==> src/rtl/piso_serializer.sv <==
// piso_serializer: valid/ready fed parallel-to-serial transmitter with an
// optional trailing even-parity bit and gapless back-to-back frames.
module piso_serializer #(
  parameter int WIDTH     = 8,
  parameter bit LSB_FIRST = 1'b1,
  parameter bit PARITY_EN = 1'b0
) (
  input  logic             clk,
  input  logic             rst,
  input  logic             load_valid,
  input  logic [WIDTH-1:0] load_data,
  output logic             load_ready,
  output logic             ser_out,
  output logic             ser_valid,
  output logic             frame_start,
  output logic             done
);

  localparam int FLEN = WIDTH + (PARITY_EN ? 1 : 0);
  localparam int CW = (FLEN > 1) ? $clog2(FLEN) : 1;
  localparam logic [CW-1:0] LAST = CW'(FLEN - 1);

  typedef enum logic {IDLE, SHIFT} state_t;

  state_t           r_state;
  state_t           w_state_nxt;
  logic [WIDTH-1:0] r_shift;
  logic [WIDTH-1:0] w_shift_nxt;
  logic [WIDTH-1:0] w_load_shift;
  logic [CW-1:0]    r_cnt;
  logic [CW-1:0]    w_cnt_nxt;
  logic [CW-1:0]    w_cnt_inc;
  logic             r_par;
  logic             w_par_nxt;
  logic             w_first;
  logic             w_data_bit;
  logic             w_last;
  logic             w_accept;
  logic             w_so;
  logic             w_sv;
  logic             w_fs;
  logic             w_dn;

  assign w_last     = (r_state == SHIFT) && (r_cnt == LAST);
  assign load_ready = (r_state == IDLE) || w_last;
  assign w_accept   = load_valid && load_ready;

  // r_shift holds the bits still to go, next one at the outgoing end
  assign w_first      = LSB_FIRST ? load_data[0] : load_data[WIDTH-1];
  assign w_load_shift = LSB_FIRST ? (load_data >> 1) : (load_data << 1);
  assign w_data_bit   = LSB_FIRST ? r_shift[0] : r_shift[WIDTH-1];

  always_comb begin
    w_state_nxt = IDLE;
    w_shift_nxt = r_shift;
    w_cnt_nxt   = '0;
    w_par_nxt   = r_par;
    w_cnt_inc   = r_cnt + 1'b1;
    w_so        = 1'b0;
    w_sv        = 1'b0;
    w_fs        = 1'b0;
    w_dn        = 1'b0;
    if (w_accept) begin
      w_state_nxt = SHIFT;
      w_shift_nxt = w_load_shift;
      w_par_nxt   = ^load_data;
      w_so        = w_first;
      w_sv        = 1'b1;
      w_fs        = 1'b1;
      w_dn        = (LAST == '0);
    end else if (r_state == SHIFT && !w_last) begin
      w_state_nxt = SHIFT;
      w_cnt_nxt   = w_cnt_inc;
      w_shift_nxt = LSB_FIRST ? (r_shift >> 1) : (r_shift << 1);
      w_so        = (PARITY_EN && w_cnt_inc == LAST) ? r_par : w_data_bit;
      w_sv        = 1'b1;
      w_dn        = (w_cnt_inc == LAST);
    end
  end

  always_ff @(posedge clk or posedge rst) begin
    if (rst) begin
      r_state     <= IDLE;
      r_shift     <= '0;
      r_cnt       <= '0;
      r_par       <= 1'b0;
      ser_out     <= 1'b0;
      ser_valid   <= 1'b0;
      frame_start <= 1'b0;
      done        <= 1'b0;
    end else begin
      r_state     <= w_state_nxt;
      r_shift     <= w_shift_nxt;
      r_cnt       <= w_cnt_nxt;
      r_par       <= w_par_nxt;
      ser_out     <= w_so;
      ser_valid   <= w_sv;
      frame_start <= w_fs;
      done        <= w_dn;
    end
  end

endmodule

==> config.mk <==
export PLATFORM = asap7
export DESIGN_NAME = piso_serializer
export DESIGN_NICKNAME = d
export VERILOG_FILES = /design/src/rtl/piso_serializer.sv
export SDC_FILE = /design/constraint.sdc
export NUM_CORES = 1
export LEC_CHECK = 0
export ABC_AREA = 0
export BUFFER_PORTS_ARGS = -buffer_cell BUFx3_ASAP7_75t_R
export CORE_UTILIZATION = 25
export CORNER = BC
export CTS_BUF_LIST = BUFx4_ASAP7_75t_R BUFx8_ASAP7_75t_R
export DETAILED_ROUTE_END_ITERATION = 12
export PLACE_DENSITY_LB_ADDON = 0.2
export SETUP_SLACK_MARGIN = 20.0
export SLEW_MARGIN = 10
export SYNTH_ARGS = -nofsm -noshare
export SYNTH_HDL_FRONTEND = slang
export SYNTH_SLANG_ARGS = --single-unit
==> constraint.sdc <==
# times in ps, capacitances in fF
create_clock -name clk -period 165 [get_ports clk]
set_input_delay 33 -clock clk [delete_from_list [all_inputs] [get_ports clk]]
set_output_delay 33 -clock clk [all_outputs]
set_load 5 [all_outputs]
==> asap7_excerpts/config.mk <==
# Some lines of asap7/config.mk
# The design's config.mk overrides what is set with ?=.
export DONT_USE_CELLS          = *x1p*_ASAP7* *xp*_ASAP7*
export DONT_USE_CELLS          += SDF* ICG*
export IO_PLACER_H             ?= M4
export IO_PLACER_V             ?= M5
export MIN_ROUTING_LAYER       ?= M2
export MIN_CLK_ROUTING_LAYER   ?= M4
export MAX_ROUTING_LAYER       ?= M7
==> asap7_excerpts/tech.lef <==
# Some lines of asap7/lef/asap7_tech_1x_201209.lef
LAYER M1
  TYPE ROUTING ;
  DIRECTION VERTICAL ;
  PITCH 0.036 ;
  WIDTH 0.018 ;
END M1
LAYER M2
  TYPE ROUTING ;
  DIRECTION HORIZONTAL ;
  WIDTH 0.018 ;
  PITCH 0.045 0.036 ;
END M2
LAYER M3
  TYPE ROUTING ;
  DIRECTION VERTICAL ;
  PITCH 0.036 ;
  WIDTH 0.018 ;
END M3
LAYER M4
  TYPE ROUTING ;
  DIRECTION HORIZONTAL ;
  PITCH 0.048 ;
  WIDTH 0.024 ;
END M4
LAYER M5
  TYPE ROUTING ;
  DIRECTION VERTICAL ;
  PITCH 0.048 ;
  WIDTH 0.024 ;
END M5
LAYER M6
  TYPE ROUTING ;
  DIRECTION HORIZONTAL ;
  PITCH 0.064 ;
  WIDTH 0.032 ;
END M6
LAYER M7
  TYPE ROUTING ;
  DIRECTION VERTICAL ;
  PITCH 0.064 ;
  WIDTH 0.032 ;
  TYPE ROUTING ;
  DIRECTION VERTICAL ;
END M7
# Some lines of asap7/lef/asap7sc7p5t_28_R_1x_220121a.lef
SITE asap7sc7p5t
  CLASS CORE ;
  SIZE 0.054 BY 0.270 ;
END asap7sc7p5t
==> asap7_excerpts/setRC.tcl <==
# Some lines of asap7/setRC.tcl
# Resistance in kohm and capacitance in fF, per um of wire. Final timing uses extracted values instead.
set_layer_rc -layer M2 -resistance 4.62311E-02 -capacitance 1.84542E-01
set_layer_rc -layer M3 -resistance 3.63251E-02 -capacitance 1.53955E-01
set_layer_rc -layer M4 -resistance 2.03083E-02 -capacitance 1.89434E-01
set_layer_rc -layer M5 -resistance 1.93005E-02 -capacitance 1.71593E-01
set_layer_rc -layer M6 -resistance 1.18619E-02 -capacitance 1.76146E-01
set_layer_rc -layer M7 -resistance 1.25311E-02 -capacitance 1.47030E-01
set_wire_rc -signal -resistance 3.23151E-02 -capacitance 1.73323E-01
set_wire_rc -clock -resistance 5.13971E-02 -capacitance 1.44549E-01
==> asap7_excerpts/cells.lib <==
/* An excerpt, not the whole library; the values are those that the flow read. Cells: for some kinds
   of gate, the type with the most instances after synthesis of run 1. It also covers part of the
   worst setup path after synthesis of run 1. Some of that path's arcs have their delay table, with
   only the index points near the path's slews and loads. Of an arc's conditions, only those that
   set its delay on the path are kept. All files have the units and conditions of the first.
   Everything else is left out. */
/* asap7/lib/NLDM/asap7sc7p5t_INVBUF_RVT_FF_nldm_220122.lib.gz */
library (asap7sc7p5t_INVBUF_RVT_FF_nldm_211120) {
  delay_model : table_lookup;
  capacitive_load_unit (1,ff);
  leakage_power_unit : "1pW";
  time_unit : "1ps";
  voltage_unit : "1V";
  nom_temperature : 0;
  nom_voltage : 0.77;
  operating_conditions (PVT_0P77V_0C) {
    process : 1;
    temperature : 0;
    voltage : 0.77;
  }
  lu_table_template (delay_template_7x7_x1) {
    variable_1 : input_net_transition;
    variable_2 : total_output_net_capacitance;
  }
  cell (INVx1_ASAP7_75t_R) {
    area : 0.04374;
    leakage_power () {
      value : 32.6162;
    }
    pin (Y) {
      direction : output;
      function : "!A";
    }
    pin (A) {
      direction : input;
      capacitance : 0.683716;
    }
  }
  cell (INVx5_ASAP7_75t_R) {
    area : 0.10206;
    pin (Y) {
      direction : output;
      function : "!A";
      timing () {
        related_pin : "A";
        timing_sense : negative_unate;
        timing_type : combinational;
        cell_rise (delay_template_7x7_x1) {
          index_1 ("10, 20, 40, 80");
          index_2 ("5.76, 11.52, 23.04");
          values ( \
            "7.91316, 11.0604, 17.2807", \
            "10.3755, 14.3689, 20.7439", \
            "13.7184, 19.1328, 27.262", \
            "18.3732, 25.7223, 36.6503" \
          );
        }
      }
    }
    pin (A) {
      direction : input;
      capacitance : 3.22842;
    }
  }
}
/* asap7/lib/NLDM/asap7sc7p5t_OA_RVT_FF_nldm_211120.lib.gz */
library (asap7sc7p5t_OA_RVT_FF_nldm_211120) {
  lu_table_template (delay_template_7x7_x1) {
    variable_1 : input_net_transition;
    variable_2 : total_output_net_capacitance;
  }
  cell (OA211x2_ASAP7_75t_R) {
    area : 0.11664;
    pin (Y) {
      direction : output;
      function : "(A1 * B * C) + (A2 * B * C)";
      timing () {
        related_pin : "B";
        timing_sense : positive_unate;
        timing_type : combinational;
        when : "(A1 * !A2 * C)";
        cell_rise (delay_template_7x7_x1) {
          index_1 ("5, 10, 20, 40");
          index_2 ("1.44, 2.88, 5.76");
          values ( \
            "19.9853, 22.859, 27.6357", \
            "21.0047, 23.8775, 28.6563", \
            "23.1398, 26.0131, 30.7879", \
            "26.4805, 29.3783, 34.2161" \
          );
        }
      }
    }
    pin (A1) {
      direction : input;
      capacitance : 0.541166;
    }
    pin (A2) {
      direction : input;
      capacitance : 0.570419;
    }
    pin (B) {
      direction : input;
      capacitance : 0.437017;
    }
    pin (C) {
      direction : input;
      capacitance : 0.447261;
    }
  }
  cell (OA21x2_ASAP7_75t_R) {
    area : 0.10206;
    leakage_power () {
      value : 118.393;
    }
    pin (Y) {
      direction : output;
      function : "(A1 * B) + (A2 * B)";
    }
    pin (A1) {
      direction : input;
      capacitance : 0.618357;
    }
    pin (A2) {
      direction : input;
      capacitance : 0.64849;
    }
    pin (B) {
      direction : input;
      capacitance : 0.636321;
    }
  }
}
/* asap7/lib/NLDM/asap7sc7p5t_SIMPLE_RVT_FF_nldm_211120.lib.gz */
library (asap7sc7p5t_SIMPLE_RVT_FF_nldm_250407) {
  lu_table_template (delay_template_7x7) {
    variable_1 : input_net_transition;
    variable_2 : total_output_net_capacitance;
  }
  cell (NOR2x2_ASAP7_75t_R) {
    area : 0.1458;
    pin (Y) {
      direction : output;
      function : "(!A * !B)";
      timing () {
        related_pin : "B";
        timing_sense : negative_unate;
        timing_type : combinational;
        cell_fall (delay_template_7x7) {
          index_1 ("10, 20, 40");
          index_2 ("5.76, 11.52, 23.04");
          values ( \
            "12.7118, 19.545, 33.0224", \
            "15.7468, 22.679, 36.2024", \
            "20.1329, 28.7236, 42.6161" \
          );
        }
      }
    }
    pin (A) {
      direction : input;
      capacitance : 2.10831;
    }
    pin (B) {
      direction : input;
      capacitance : 2.22658;
    }
  }
  cell (NOR3x2_ASAP7_75t_R) {
    area : 0.2916;
    pin (Y) {
      direction : output;
      function : "(!A * !B * !C)";
      timing () {
        related_pin : "A";
        timing_sense : negative_unate;
        timing_type : combinational;
        cell_rise (delay_template_7x7) {
          index_1 ("40, 80");
          index_2 ("2.88, 5.76, 11.52");
          values ( \
            "15.5213, 21.2357, 30.4601", \
            "19.3635, 26.7921, 38.6246" \
          );
        }
      }
    }
    pin (A) {
      direction : input;
      capacitance : 2.90047;
    }
    pin (B) {
      direction : input;
      capacitance : 2.83544;
    }
    pin (C) {
      direction : input;
      capacitance : 2.63188;
    }
  }
}
/* asap7/lib/NLDM/asap7sc7p5t_SEQ_RVT_FF_nldm_220123.lib */
library (asap7sc7p5t_SEQ_RVT_FF_nldm_220123) {
  lu_table_template (delay_template_7x7) {
    variable_1 : input_net_transition;
    variable_2 : total_output_net_capacitance;
  }
  cell (DFFASRHQNx1_ASAP7_75t_R) {
    area : 0.37908;
    leakage_power () {
      value : 190.671;
    }
    pin (QN) {
      direction : output;
      function : "IQN";
      timing () {
        related_pin : "CLK";
        timing_sense : non_unate;
        timing_type : rising_edge;
        cell_fall (delay_template_7x7) {
          index_1 ("5, 10");
          index_2 ("2.88, 5.76");
          values ( \
            "46.7566, 56.3899", \
            "48.2945, 57.9249" \
          );
        }
      }
    }
    pin (CLK) {
      direction : input;
      capacitance : 0.503152;
    }
    pin (D) {
      direction : input;
      capacitance : 0.623429;
    }
    pin (RESETN) {
      direction : input;
      capacitance : 0.802909;
    }
    pin (SETN) {
      direction : input;
      capacitance : 1.16446;
    }
    ff (IQN,IQNN) {
      clear : "!SETN";
      clocked_on : "CLK";
      next_state : "!D";
      preset : "!RESETN";
    }
  }
}
# Cells and area after synthesis of run 1, for the excerpt's cell types

Cells by type:

| library cell     | count | area of all instances (um2) |
|---|---|---|
| INVx1            | 16    | 0.700 |
| DFFASRHQNx1      | 14    | 5.307 |
| OA21x2           | 7     | 0.714 |
| OA211x2          | 2     | 0.233 |
| NOR3x2           | 1     | 0.292 |
| NOR2x2           | 1     | 0.146 |
| INVx5            | 1     | 0.102 |
| other types (13) | 31    | 2.960 |
| all cells        | 73    | 10.454 |

# Cell delays on the worst setup path before layout of run 1

Ideal clock, no wire load.

Path type: reg-to-reg
Clock arrival at the launching flip-flop: 0.0 ps

Arc by arc:

| library cell | arc     | edge in and out | input transition (ps) | fanout | load capacitance (fF) | arc delay (ps) | arrival at the output (ps) |
|---|---|---|---|---|---|---|---|
| DFFASRHQNx1  | CLK->QN | rise->fall      | 0.0                   | 5      | 5.74                  | 54.8           | 54.8 |
| NOR3x2       | A->Y    | fall->rise      | 40.4                  | 9      | 7.18                  | 23.6           | 78.4 |
| NOR2x2       | B->Y    | rise->fall      | 34.1                  | 9      | 8.14                  | 22.2           | 100.6 |
| INVx5        | A->Y    | fall->rise      | 27.7                  | 3      | 6.01                  | 11.9           | 112.4 |
| OA211x2      | B->Y    | rise->rise      | 14.3                  | 1      | 0.62                  | 20.3           | 132.7 |

Data arrival time: 132.7 ps
Data required time: 150.2 ps
Setup slack: 17.5 ps

==> results_dict.tcl, run 1 <==
set metrics [dict create \
    synth_ff_type "DFFASRHQNx1" \
    cp.arrival_ps 141 \
    fill_cells 217 \
    combinationalPowerShare_pct 56.9 \
    cts_made_buffers 3 \
    root_buffer "BUFx4" \
    rsz0062_at_grt "yes" \
    initial_core_util_pct 26.20 \
    drc 0 \
    grt_max_degree 18 \
    slowest_delay_ps 51 \
    die_y_um 8.466 \
    htreeDepth 1 \
    ys_seq_elements 14 \
    clock_sinks 14 \
    violations "negative setup slack" \
    reg2regPathDepth 5 \
    worstSkewPairLatency_ps 36 \
    postSynthCellCount 73 \
    nNetsFinal 122 \
    worstMarginPinSlew_ps 90.60 \
    place_congestion 0.4583 \
    p_int_w 0.0005350 \
    drt_pre_antenna_iters 3 \
    seqPwrFrac_pct 32.6 \
    final_cell_area_um2 14.57 \
    drv_cap 0 \
    timing.fmax_ghz 5.732 \
    layout_setup_ws_ps -9.453 \
    grt_overflow 0 \
    slowest_stage "DFFASRHQNx1" \
    drtAntennaViolNets 0 \
    grt_pass1_wl_um 312 \
    cts_tree "done" \
    powerDensity_nw_per_um2 54810 \
    r2r_slack_ps 22 \
    synthTopCellsByCount "INVx1 (16), DFFASRHQNx1 (14), AO21x1 (7), OA21x2 (7), NOR2x1 (6)" \
    cp_cell_sequence "NOR3x2, NOR2x2, INVx5, BUFx6f" \
    io_pins 16 \
    status "finished with violations" \
    routed_wl_um 188 \
    critPathKind "reg2out" \
    path_clk_slew_ps 13 \
    first_global_vias 729 \
    hp-class "in2async" \
    vias_per_cell 4.632 \
    finalHoldViolations 0 \
    dieArea_um2 71.67 \
    cp.depth 4 \
    maxSlewViolCount 0 \
    netSwitchingFraction_pct 32.99 \
    synth_area_leaders "DFFASRHQNx1 (51%), OA21x2 (6.8%), INVx1 (6.7%)" \
    synth_top_area_share_pct 50.77 \
    core_um2 39.91 \
    fin_crit_sh_pct 105.7 \
    p_switching_w 0.0002633 \
    leakagePower_nw 7.628 \
    total_power_w 0.0007983 \
    finalSetupViolCount 1 \
    track_usage_pct 3.667 \
    crit_buf_inv 2 \
    max-slew-margin-rel_pct 71.69 \
    synthArstFlopShare_pct 100.0 \
    wl_per_cell_um 1.213 \
    syn_avg_cell_area_um2 0.1432 \
    area_growth_pct 39.33 \
    skew_ps 1.393 \
    ys_seq_area_share_pct 50.77 \
    drt_iter0_markers 2 \
    max-vdd-ir-drop_mv 8.335 \
    port_buffers 15 \
    synth_top_cell_by_area "DFFASRHQNx1" \
    cp_max_fo 3 \
    path_delay_family "flip-flops" \
    ff_latch_area_um2 5.307 \
    place_area_um2 13.79 \
    start_kind "flip-flop" \
    antenna_cells 0 \
    syn_area_um2 10.45 \
    dpl.hpwl_um 131.8 \
    die_w_um 8.466 \
    post_route_cells_drive_above_1_share_pct 44.95 \
    ctsLongestPathBuffers 2 \
    multi_input_area_um2 4.068 \
    yosysWarnings 1 \
    vias 718 \
    end_kind "primary output" \
    yosysMostFrequentCell "INVx1" \
    rows 23 \
    crit_required_ps 132 \
    clockPowerShare_pct 10.5 \
    period_needed_ps 174.5 \
    ys_types 20 \
]
[layer usage]
metal / GRT usage [%] / vias up / routed length [um]
M1: - / 283 / -
M7: 0 / - / 0
M5: 3.340 / 0 / 16
M4: 0.8403 / 12 / 12
M2: 7.255 / 392 / 70
M6: 0 / 0 / 0
M3: 6.809 / 31 / 88
[power by group through the flow]
stage	Sequential [W]	Combinational (W)	Clock, W
2_1_floorplan	0.000265	0.000330	0
3_3_place_gp	0.000264	0.000412	0
3_5_place_dp	0.000264	0.000412	0
4_1_cts	0.000261	0.000433	0.0000860
5_1_grt	0.000263	0.000471	0.0000892
6_report	0.000260	0.000454	0.0000840
[metrics by stage]
step | util, % | setup slack (ps) | cells | setup TNS (ps) | hold WS [ps]
after floorplan | - | 17.52 | 86 | 0 | 37.04
after global placement | 34.56 | 17.21 | 148 | 0 | 51.39
after detailed placement | 34.56 | 16.05 | 148 | 0 | 51.65
after CTS | 35.92 | -10.37 | 153 | -10.37 | 15.21
after global routing | 36.50 | -12.87 | 155 | -14.55 | 16.01
final | 36.50 | -9.453 | 155 | -9.453 | 14.12
[what timing repair did]
item	4_1_cts	5_1_grt
hold buffers	0	0
setup endpoints to repair	10	2
setup buffers	2	2
pin swaps	1	7
resized for setup	2	2
[flip-flops by register name (all words and copies together), names as in the netlist]
signal,count
done,1
ser_out,1
frame_start,1
r_cnt,3
r_shift,7
ser_valid,1
[cell usage in the layout (no fill, tap or decap)]
master,netlist,final
OR3x1,1,1
NOR2x1,6,6
OA21x2,7,7
AO21x1,7,7
NAND2x1,1,1
NOR3x2,1,1
DFFASRHQNx1,14,14
OA211x2,2,2
BUFx4,0,3
TIEHIx1,1,14
BUFx6f,0,2
INVx5,1,1
OR3x2,1,1
XOR2x2,1,1
NOR2x2,1,1
OR2x2,1,1
INVx1,16,16
OR4x1,1,1
AND2x2,3,3
OR3x4,5,5
BUFx3,1,21
[worst reg2reg max path: stages, from the launching register on]
cell,delay [ps]
DFFASRHQNx1,51
NOR3x2,19
NOR2x2,14
BUFx3,16
BUFx6f,14
OA21x2,16
[area by class of cell]
cell class	instances	share of cell area (%)
well taps	46	9.209
inverters	17	5.506
clock buffers	3	2.102
repair buffers	23	14.61
multi-input cells	38	27.93
tie cells	14	4.204
flip-flops and latches	14	36.44
[final timing paths]
kind,startpoint,end
min,rst,ser_out
min in group clk,load_data[1],r_shift[0]
max reg2reg,r_cnt[1],r_shift[1]
min reg2reg,r_shift[0],ser_out
max in group asynchronous,rst,ser_valid
max,r_cnt[1],load_ready
[logic make-up after synthesis]
logic type,after synthesis,synth area share (%)
compound gates,16,14.92
xor+xnor,1,1.534
buf+inv,20,9.902
flops,14,50.77
other cells,1,0.4184
simple gates,21,22.45
Note: power is estimated with default switching activity, not from simulation.
==> run 2: changes to the inputs <==
- GPL_TIMING_DRIVEN: unset -> 0
==> run 2 against run 1 <==
Effect of this change:
- the flow still finishes with violations (negative setup slack)
- largest power group unchanged
- hold slack got worse by 1.6 ps
- die area did not move
- maximum frequency fell by 1.4%
- register-to-register slack got worse by 8 ps
- utilization grew 0.80 points
- total power about the same
- combinational power up 1%
- flip-flop and latch count did not move
- critical endpoint unchanged
- sequential share of layout area fell by 0.79 points
- sequential power hardly changed
==> results_dict.tcl, run 2 (same netlist as run 1, synthesis figures left out) <==
set metrics [dict create \
    first_global_vias 735 \
    post_route_cells_drive_above_1_share_pct 46.85 \
    layout_setup_ws_ps -11.93 \
    hp-class "in2async" \
    worstMarginPinSlew_ps 84.68 \
    period_needed_ps 176.9 \
    drt_pre_antenna_iters 2 \
    cp.arrival_ps 144 \
    cp_max_fo 3 \
    violations "negative setup slack" \
    drv_cap 0 \
    clock_sinks 14 \
    worstSetupStartpoint "r_cnt[2]" \
    dieArea_um2 71.67 \
    drt_iter0_markers 19 \
    io_pins 16 \
    pre_cts_slack_ps -3.788 \
    initial_core_util_pct 26.20 \
    start_kind "flip-flop" \
    nNetsFinal 124 \
    fin_crit_sh_pct 107.2 \
    max-vdd-ir-drop_mv 9.349 \
    drtAntennaViolNets 0 \
    antenna_cells 0 \
    core_um2 39.91 \
    final_cell_mix "BUFx3 (20), INVx1 (15), DFFASRHQNx1 (14), TIEHIx1 (14)" \
    grt_pass1_wl_um 316 \
    htreeDepth 1 \
    grt_overflow 0 \
    top_regs "r_shift: 7 flops, r_cnt: 3 flops" \
    die_y_um 8.466 \
    drc 0 \
    finalHoldViolations 0 \
    path_clk_slew_ps 13 \
    cts_made_buffers 3 \
    finalSetupViolCount 1 \
    cts_tree "done" \
    place_congestion 0.4583 \
    cp_cell_sequence "NOR3x2, NOR2x2, INVx5, BUFx6f" \
    area_growth_pct 42.40 \
    crit_buf_inv 2 \
    vias 696 \
    port_buffers 14 \
    rows 23 \
    dpl.hpwl_um 127 \
    skew_ps 1.507 \
    root_buffer "BUFx4" \
    crit_required_ps 132 \
    critPathKind "reg2out" \
    slowest_delay_ps 54 \
    slowest_stage "DFFASRHQNx1" \
    largest_register "r_shift" \
    die_w_um 8.466 \
    track_usage_pct 3.752 \
    final.setup.tns_ps -11.93 \
    ctsLongestPathBuffers 2 \
    powerDensity_nw_per_um2 53670 \
    routed_wl_um 184 \
    grt_max_degree 15 \
    largest_reg_flops 7 \
    worstSkewPairLatency_ps 37 \
    vias_per_cell 4.433 \
    status "finished with violations" \
    end_kind "primary output" \
    rsz0062_at_grt "yes" \
    rr_startpoint "r_cnt[2]" \
    max-slew-margin-rel_pct 73.54 \
    path_delay_family "flip-flops" \
    timing.fmax_ghz 5.652 \
    maxSlewViolCount 0 \
    layout_commonest_cell "BUFx3" \
    wl_per_cell_um 1.172 \
    leakagePower_nw 8.129 \
]
[run 2: changes by cell type in the layout (fill, tap and decap cells not counted), sizes merged]
cell / before / now
BUF: 26 / 28
[run 2: cell type report]
cell class / instances / area, um2
Buffer: 3 / 0.3062
Clock buffer: 3 / 0.3062
Fill cell: 210 / 25.02
Inverter: 17 / 0.8456
Multi-Input combinational cell: 38 / 4.068
Sequential cell: 14 / 5.307
Tap cell: 46 / 1.341
Tie cell: 14 / 0.6124
Timing Repair Buffer: 22 / 2.100
[run 2: per-layer routing]
layer  vias to the layer above  GRT usage, %  wire length (um)
M1                         287             -                 -
M2                         374         6.996                72
M3                          23         7.596                87
M4                          12        0.8403                 9
M5                           0         3.088                14
M6                           0             0                 0
M7                           -             0                 0
[run 2: power breakdown]
group	total (W)	switching, W	internal [W]
Combinational	0.000459	0.000177	0.000282
Sequential	0.000257	0.0000459	0.000211
Clock	0.0000832	0.0000396	0.0000436
Total	0.000799	0.000262	0.000537
[run 2: path summary, 6_finish.rpt]
kind / endpoint / slack, ps / cells past startpoint
worst max-delay path: load_ready / -12 / 4
worst min-delay path: done / 12 / 2
worst max register to register: r_shift[0] / 14 / 5
worst min register to register: ser_out / 52 / 2
max in group asynchronous: frame_start / 137 / 2
min in group clk: r_shift[4] / 22 / 3
[run 2: per-stage QoR]
step	util (%)	std cells	area (um2)	power, W	hold slack [ps]
after floorplan	-	86	11.02	0.0005946	37.04
after detailed placement	34.05	146	13.59	0.0006532	51.14
after global routing	37.30	157	14.89	0.0008277	14.81
after CTS	36.72	155	14.65	0.0007895	13.93
after global placement	34.05	146	13.59	0.0006519	50.85
final	37.30	157	14.89	0.0007990	12.49
[run 2: what timing repair did]
item	4_1_cts	5_1_grt
endpoints found under the setup margin	12	7
pin swaps	2	8
hold buffers	0	0
setup buffers	6	2
resized for setup	9	2
==> run 3: changes to the inputs <==
- clock period: 165 -> 150 ps (I/O delays scaled with it)
==> run 3 against run 2 <==
Effect of this change:
- cell count grew 1.9%
- the run still ends with negative setup slack unresolved
- largest power group unchanged
- cell area grew 2.7%
- sequential share of layout area shrank 0.95 points
- register-to-register slack lost 13 ps
- critical endpoint unchanged
- critical path depth is the same
- count of clock-buffer cells in the layout grew 1
- global-route usage grew 0.26 points
- hold slack lost 2.2 ps
==> results_dict.tcl, run 3 (same netlist as run 1, synthesis figures left out) <==
set metrics [dict create \
    layout_setup_ws_ps -21.88 \
    slowest_stage "DFFASRHQNx1" \
    drc 0 \
    stdcell_count 160 \
    ctsLongestPathBuffers 2 \
    period_needed_ps 171.9 \
    drt_pre_antenna_iters 2 \
    critPathKind "reg2out" \
    top_regs "r_shift: 7 flops, r_cnt: 3 flops" \
    cp.depth 4 \
    rsz0062_at_grt "yes" \
    dieArea_um2 71.67 \
    area_growth_pct 46.30 \
    slowest_delay_ps 50 \
    htreeDepth 1 \
    wl_per_cell_um 1.250 \
    port_buffers 14 \
    utilization_pct 38.33 \
    skew_ps 1.226 \
    reg2regPathDepth 5 \
    dpl.hpwl_um 128 \
    leakagePower_nw 8.420 \
    end_kind "primary output" \
    busiest_layer "M2" \
    io_pins 16 \
    track_usage_pct 4.014 \
    first_global_vias 745 \
    crit_required_ps 120 \
    use_m2_pct 8.175 \
    path_delay_family "flip-flops" \
    dp.cells 146 \
    post_route_cells_drive_above_1_share_pct 48.25 \
    path_clk_slew_ps 13 \
    root_buffer "BUFx4" \
    nNetsFinal 126 \
    worstSkewPairLatency_ps 36 \
    layout_commonest_cell "BUFx3" \
    largest_register "r_shift" \
    antenna_cells 0 \
    max-slew-margin-rel_pct 72.04 \
    cp_max_fo 3 \
    fill_cells 210 \
    largest_reg_flops 7 \
    cp_cell_sequence "NOR3x2, NOR2x2, INVx5, BUFx6f" \
    drtAntennaViolNets 0 \
    grt_pass1_wl_um 343 \
    use_m3_pct 8.152 \
    cp.arrival_ps 142 \
    grt_max_degree 15 \
    initial_core_util_pct 26.20 \
    vias 705 \
    vias_per_cell 4.406 \
    start_kind "flip-flop" \
    drv_cap 0 \
    violations "negative setup slack" \
    routed_wl_um 200 \
    grt_overflow 0 \
    whs_ps 10.25 \
    maxSlewViolCount 0 \
    rows 23 \
    cts_hold_buf 0 \
    final_cell_mix "BUFx3 (21), INVx1 (15), DFFASRHQNx1 (14), TIEHIx1 (14)" \
    die_w_um 8.466 \
    max-vdd-ir-drop_mv 10.83 \
    hp-class "in2async" \
    timing.fmax_ghz 5.818 \
    clock_sinks 14 \
    core_um2 39.91 \
    grt_util_m4_pct 1.140 \
    cts_tree "done" \
    drt_iter0_markers 9 \
    finalSetupViolCount 1 \
    fin_crit_sh_pct 114.6 \
    pre_cts_slack_ps -17.24 \
    die_y_um 8.466 \
    crit_buf_inv 2 \
    finalHoldViolations 0 \
    powerDensity_nw_per_um2 61470 \
    worstMarginPinSlew_ps 89.48 \
    place_congestion 0.4583 \
    status "finished with violations" \
    cts_made_buffers 3 \
]
-- run 3: repair_timing --
| item | 4_1_cts | 5_1_grt |
|---|---|---|
| setup endpoints to repair | 16 | 15 |
| setup buffers | 7 | 3 |
| resized for setup | 9 | 4 |
| pin swaps | 2 | 10 |
-- run 3: routing by layer --
layer,wire [um],part of all wire (%)
M3,96,48
M5,9,4.5
M7,0,0
M2,79,40
M6,0,0
M4,14,7.0
-- run 3: final timing paths --
kind | from | to | slack [ps]
worst max-delay path | r_cnt[2] | load_ready | -22
worst min-delay path | rst | done | 10
worst max register to register | r_cnt[2] | r_shift[3] | 0.7
worst min register to register | r_shift[0] | ser_out | 50
max in group asynchronous | rst | r_shift[2] | 124
min in group clk | load_data[5] | r_shift[4] | 18
-- run 3: cell type report --
| cell class | count | area, um2 | area share (%) |
|---|---|---|---|
| sequential | 14 | 5.307 | 34.70 |
| timing repair buffer | 24 | 2.333 | 15.25 |
| buffer | 3 | 0.3062 | 2.002 |
| inverter | 17 | 0.8456 | 5.529 |
| multi-input combinational | 38 | 4.068 | 26.60 |
| tie | 14 | 0.6124 | 4.004 |
| clock buffer | 4 | 0.4811 | 3.146 |
| tap | 46 | 1.341 | 8.770 |
-- run 3: metrics by stage --
step	area, um2	setup TNS, ps	power, W
global route	15.29	-37.48	0.0009740
floorplan	11.02	0	0.0006539
finish	15.29	-21.88	0.0009402
global placement	13.59	-18.58	0.0007171
CTS	14.92	-22.63	0.0009120
detailed placement	13.59	-21.47	0.0007199
-- run 3: worst reg2reg max path, stage delays in order, from the launching register on --
cell and delay [ps]:
DFFASRHQNx1 50, NOR3x2 19, BUFx3 17, BUFx6f 14, OR3x4 32, OA21x2 13
-- run 3: power breakdown --
| group | total, W | internal [W] | switching (W) | leakage, nW |
|---|---|---|---|---|
| combinational | 0.000535 | 0.000331 | 0.000204 | 6.43 |
| clock | 0.000124 | 0.0000776 | 0.0000463 | 0.381 |
| sequential | 0.000281 | 0.000232 | 0.0000492 | 1.61 |
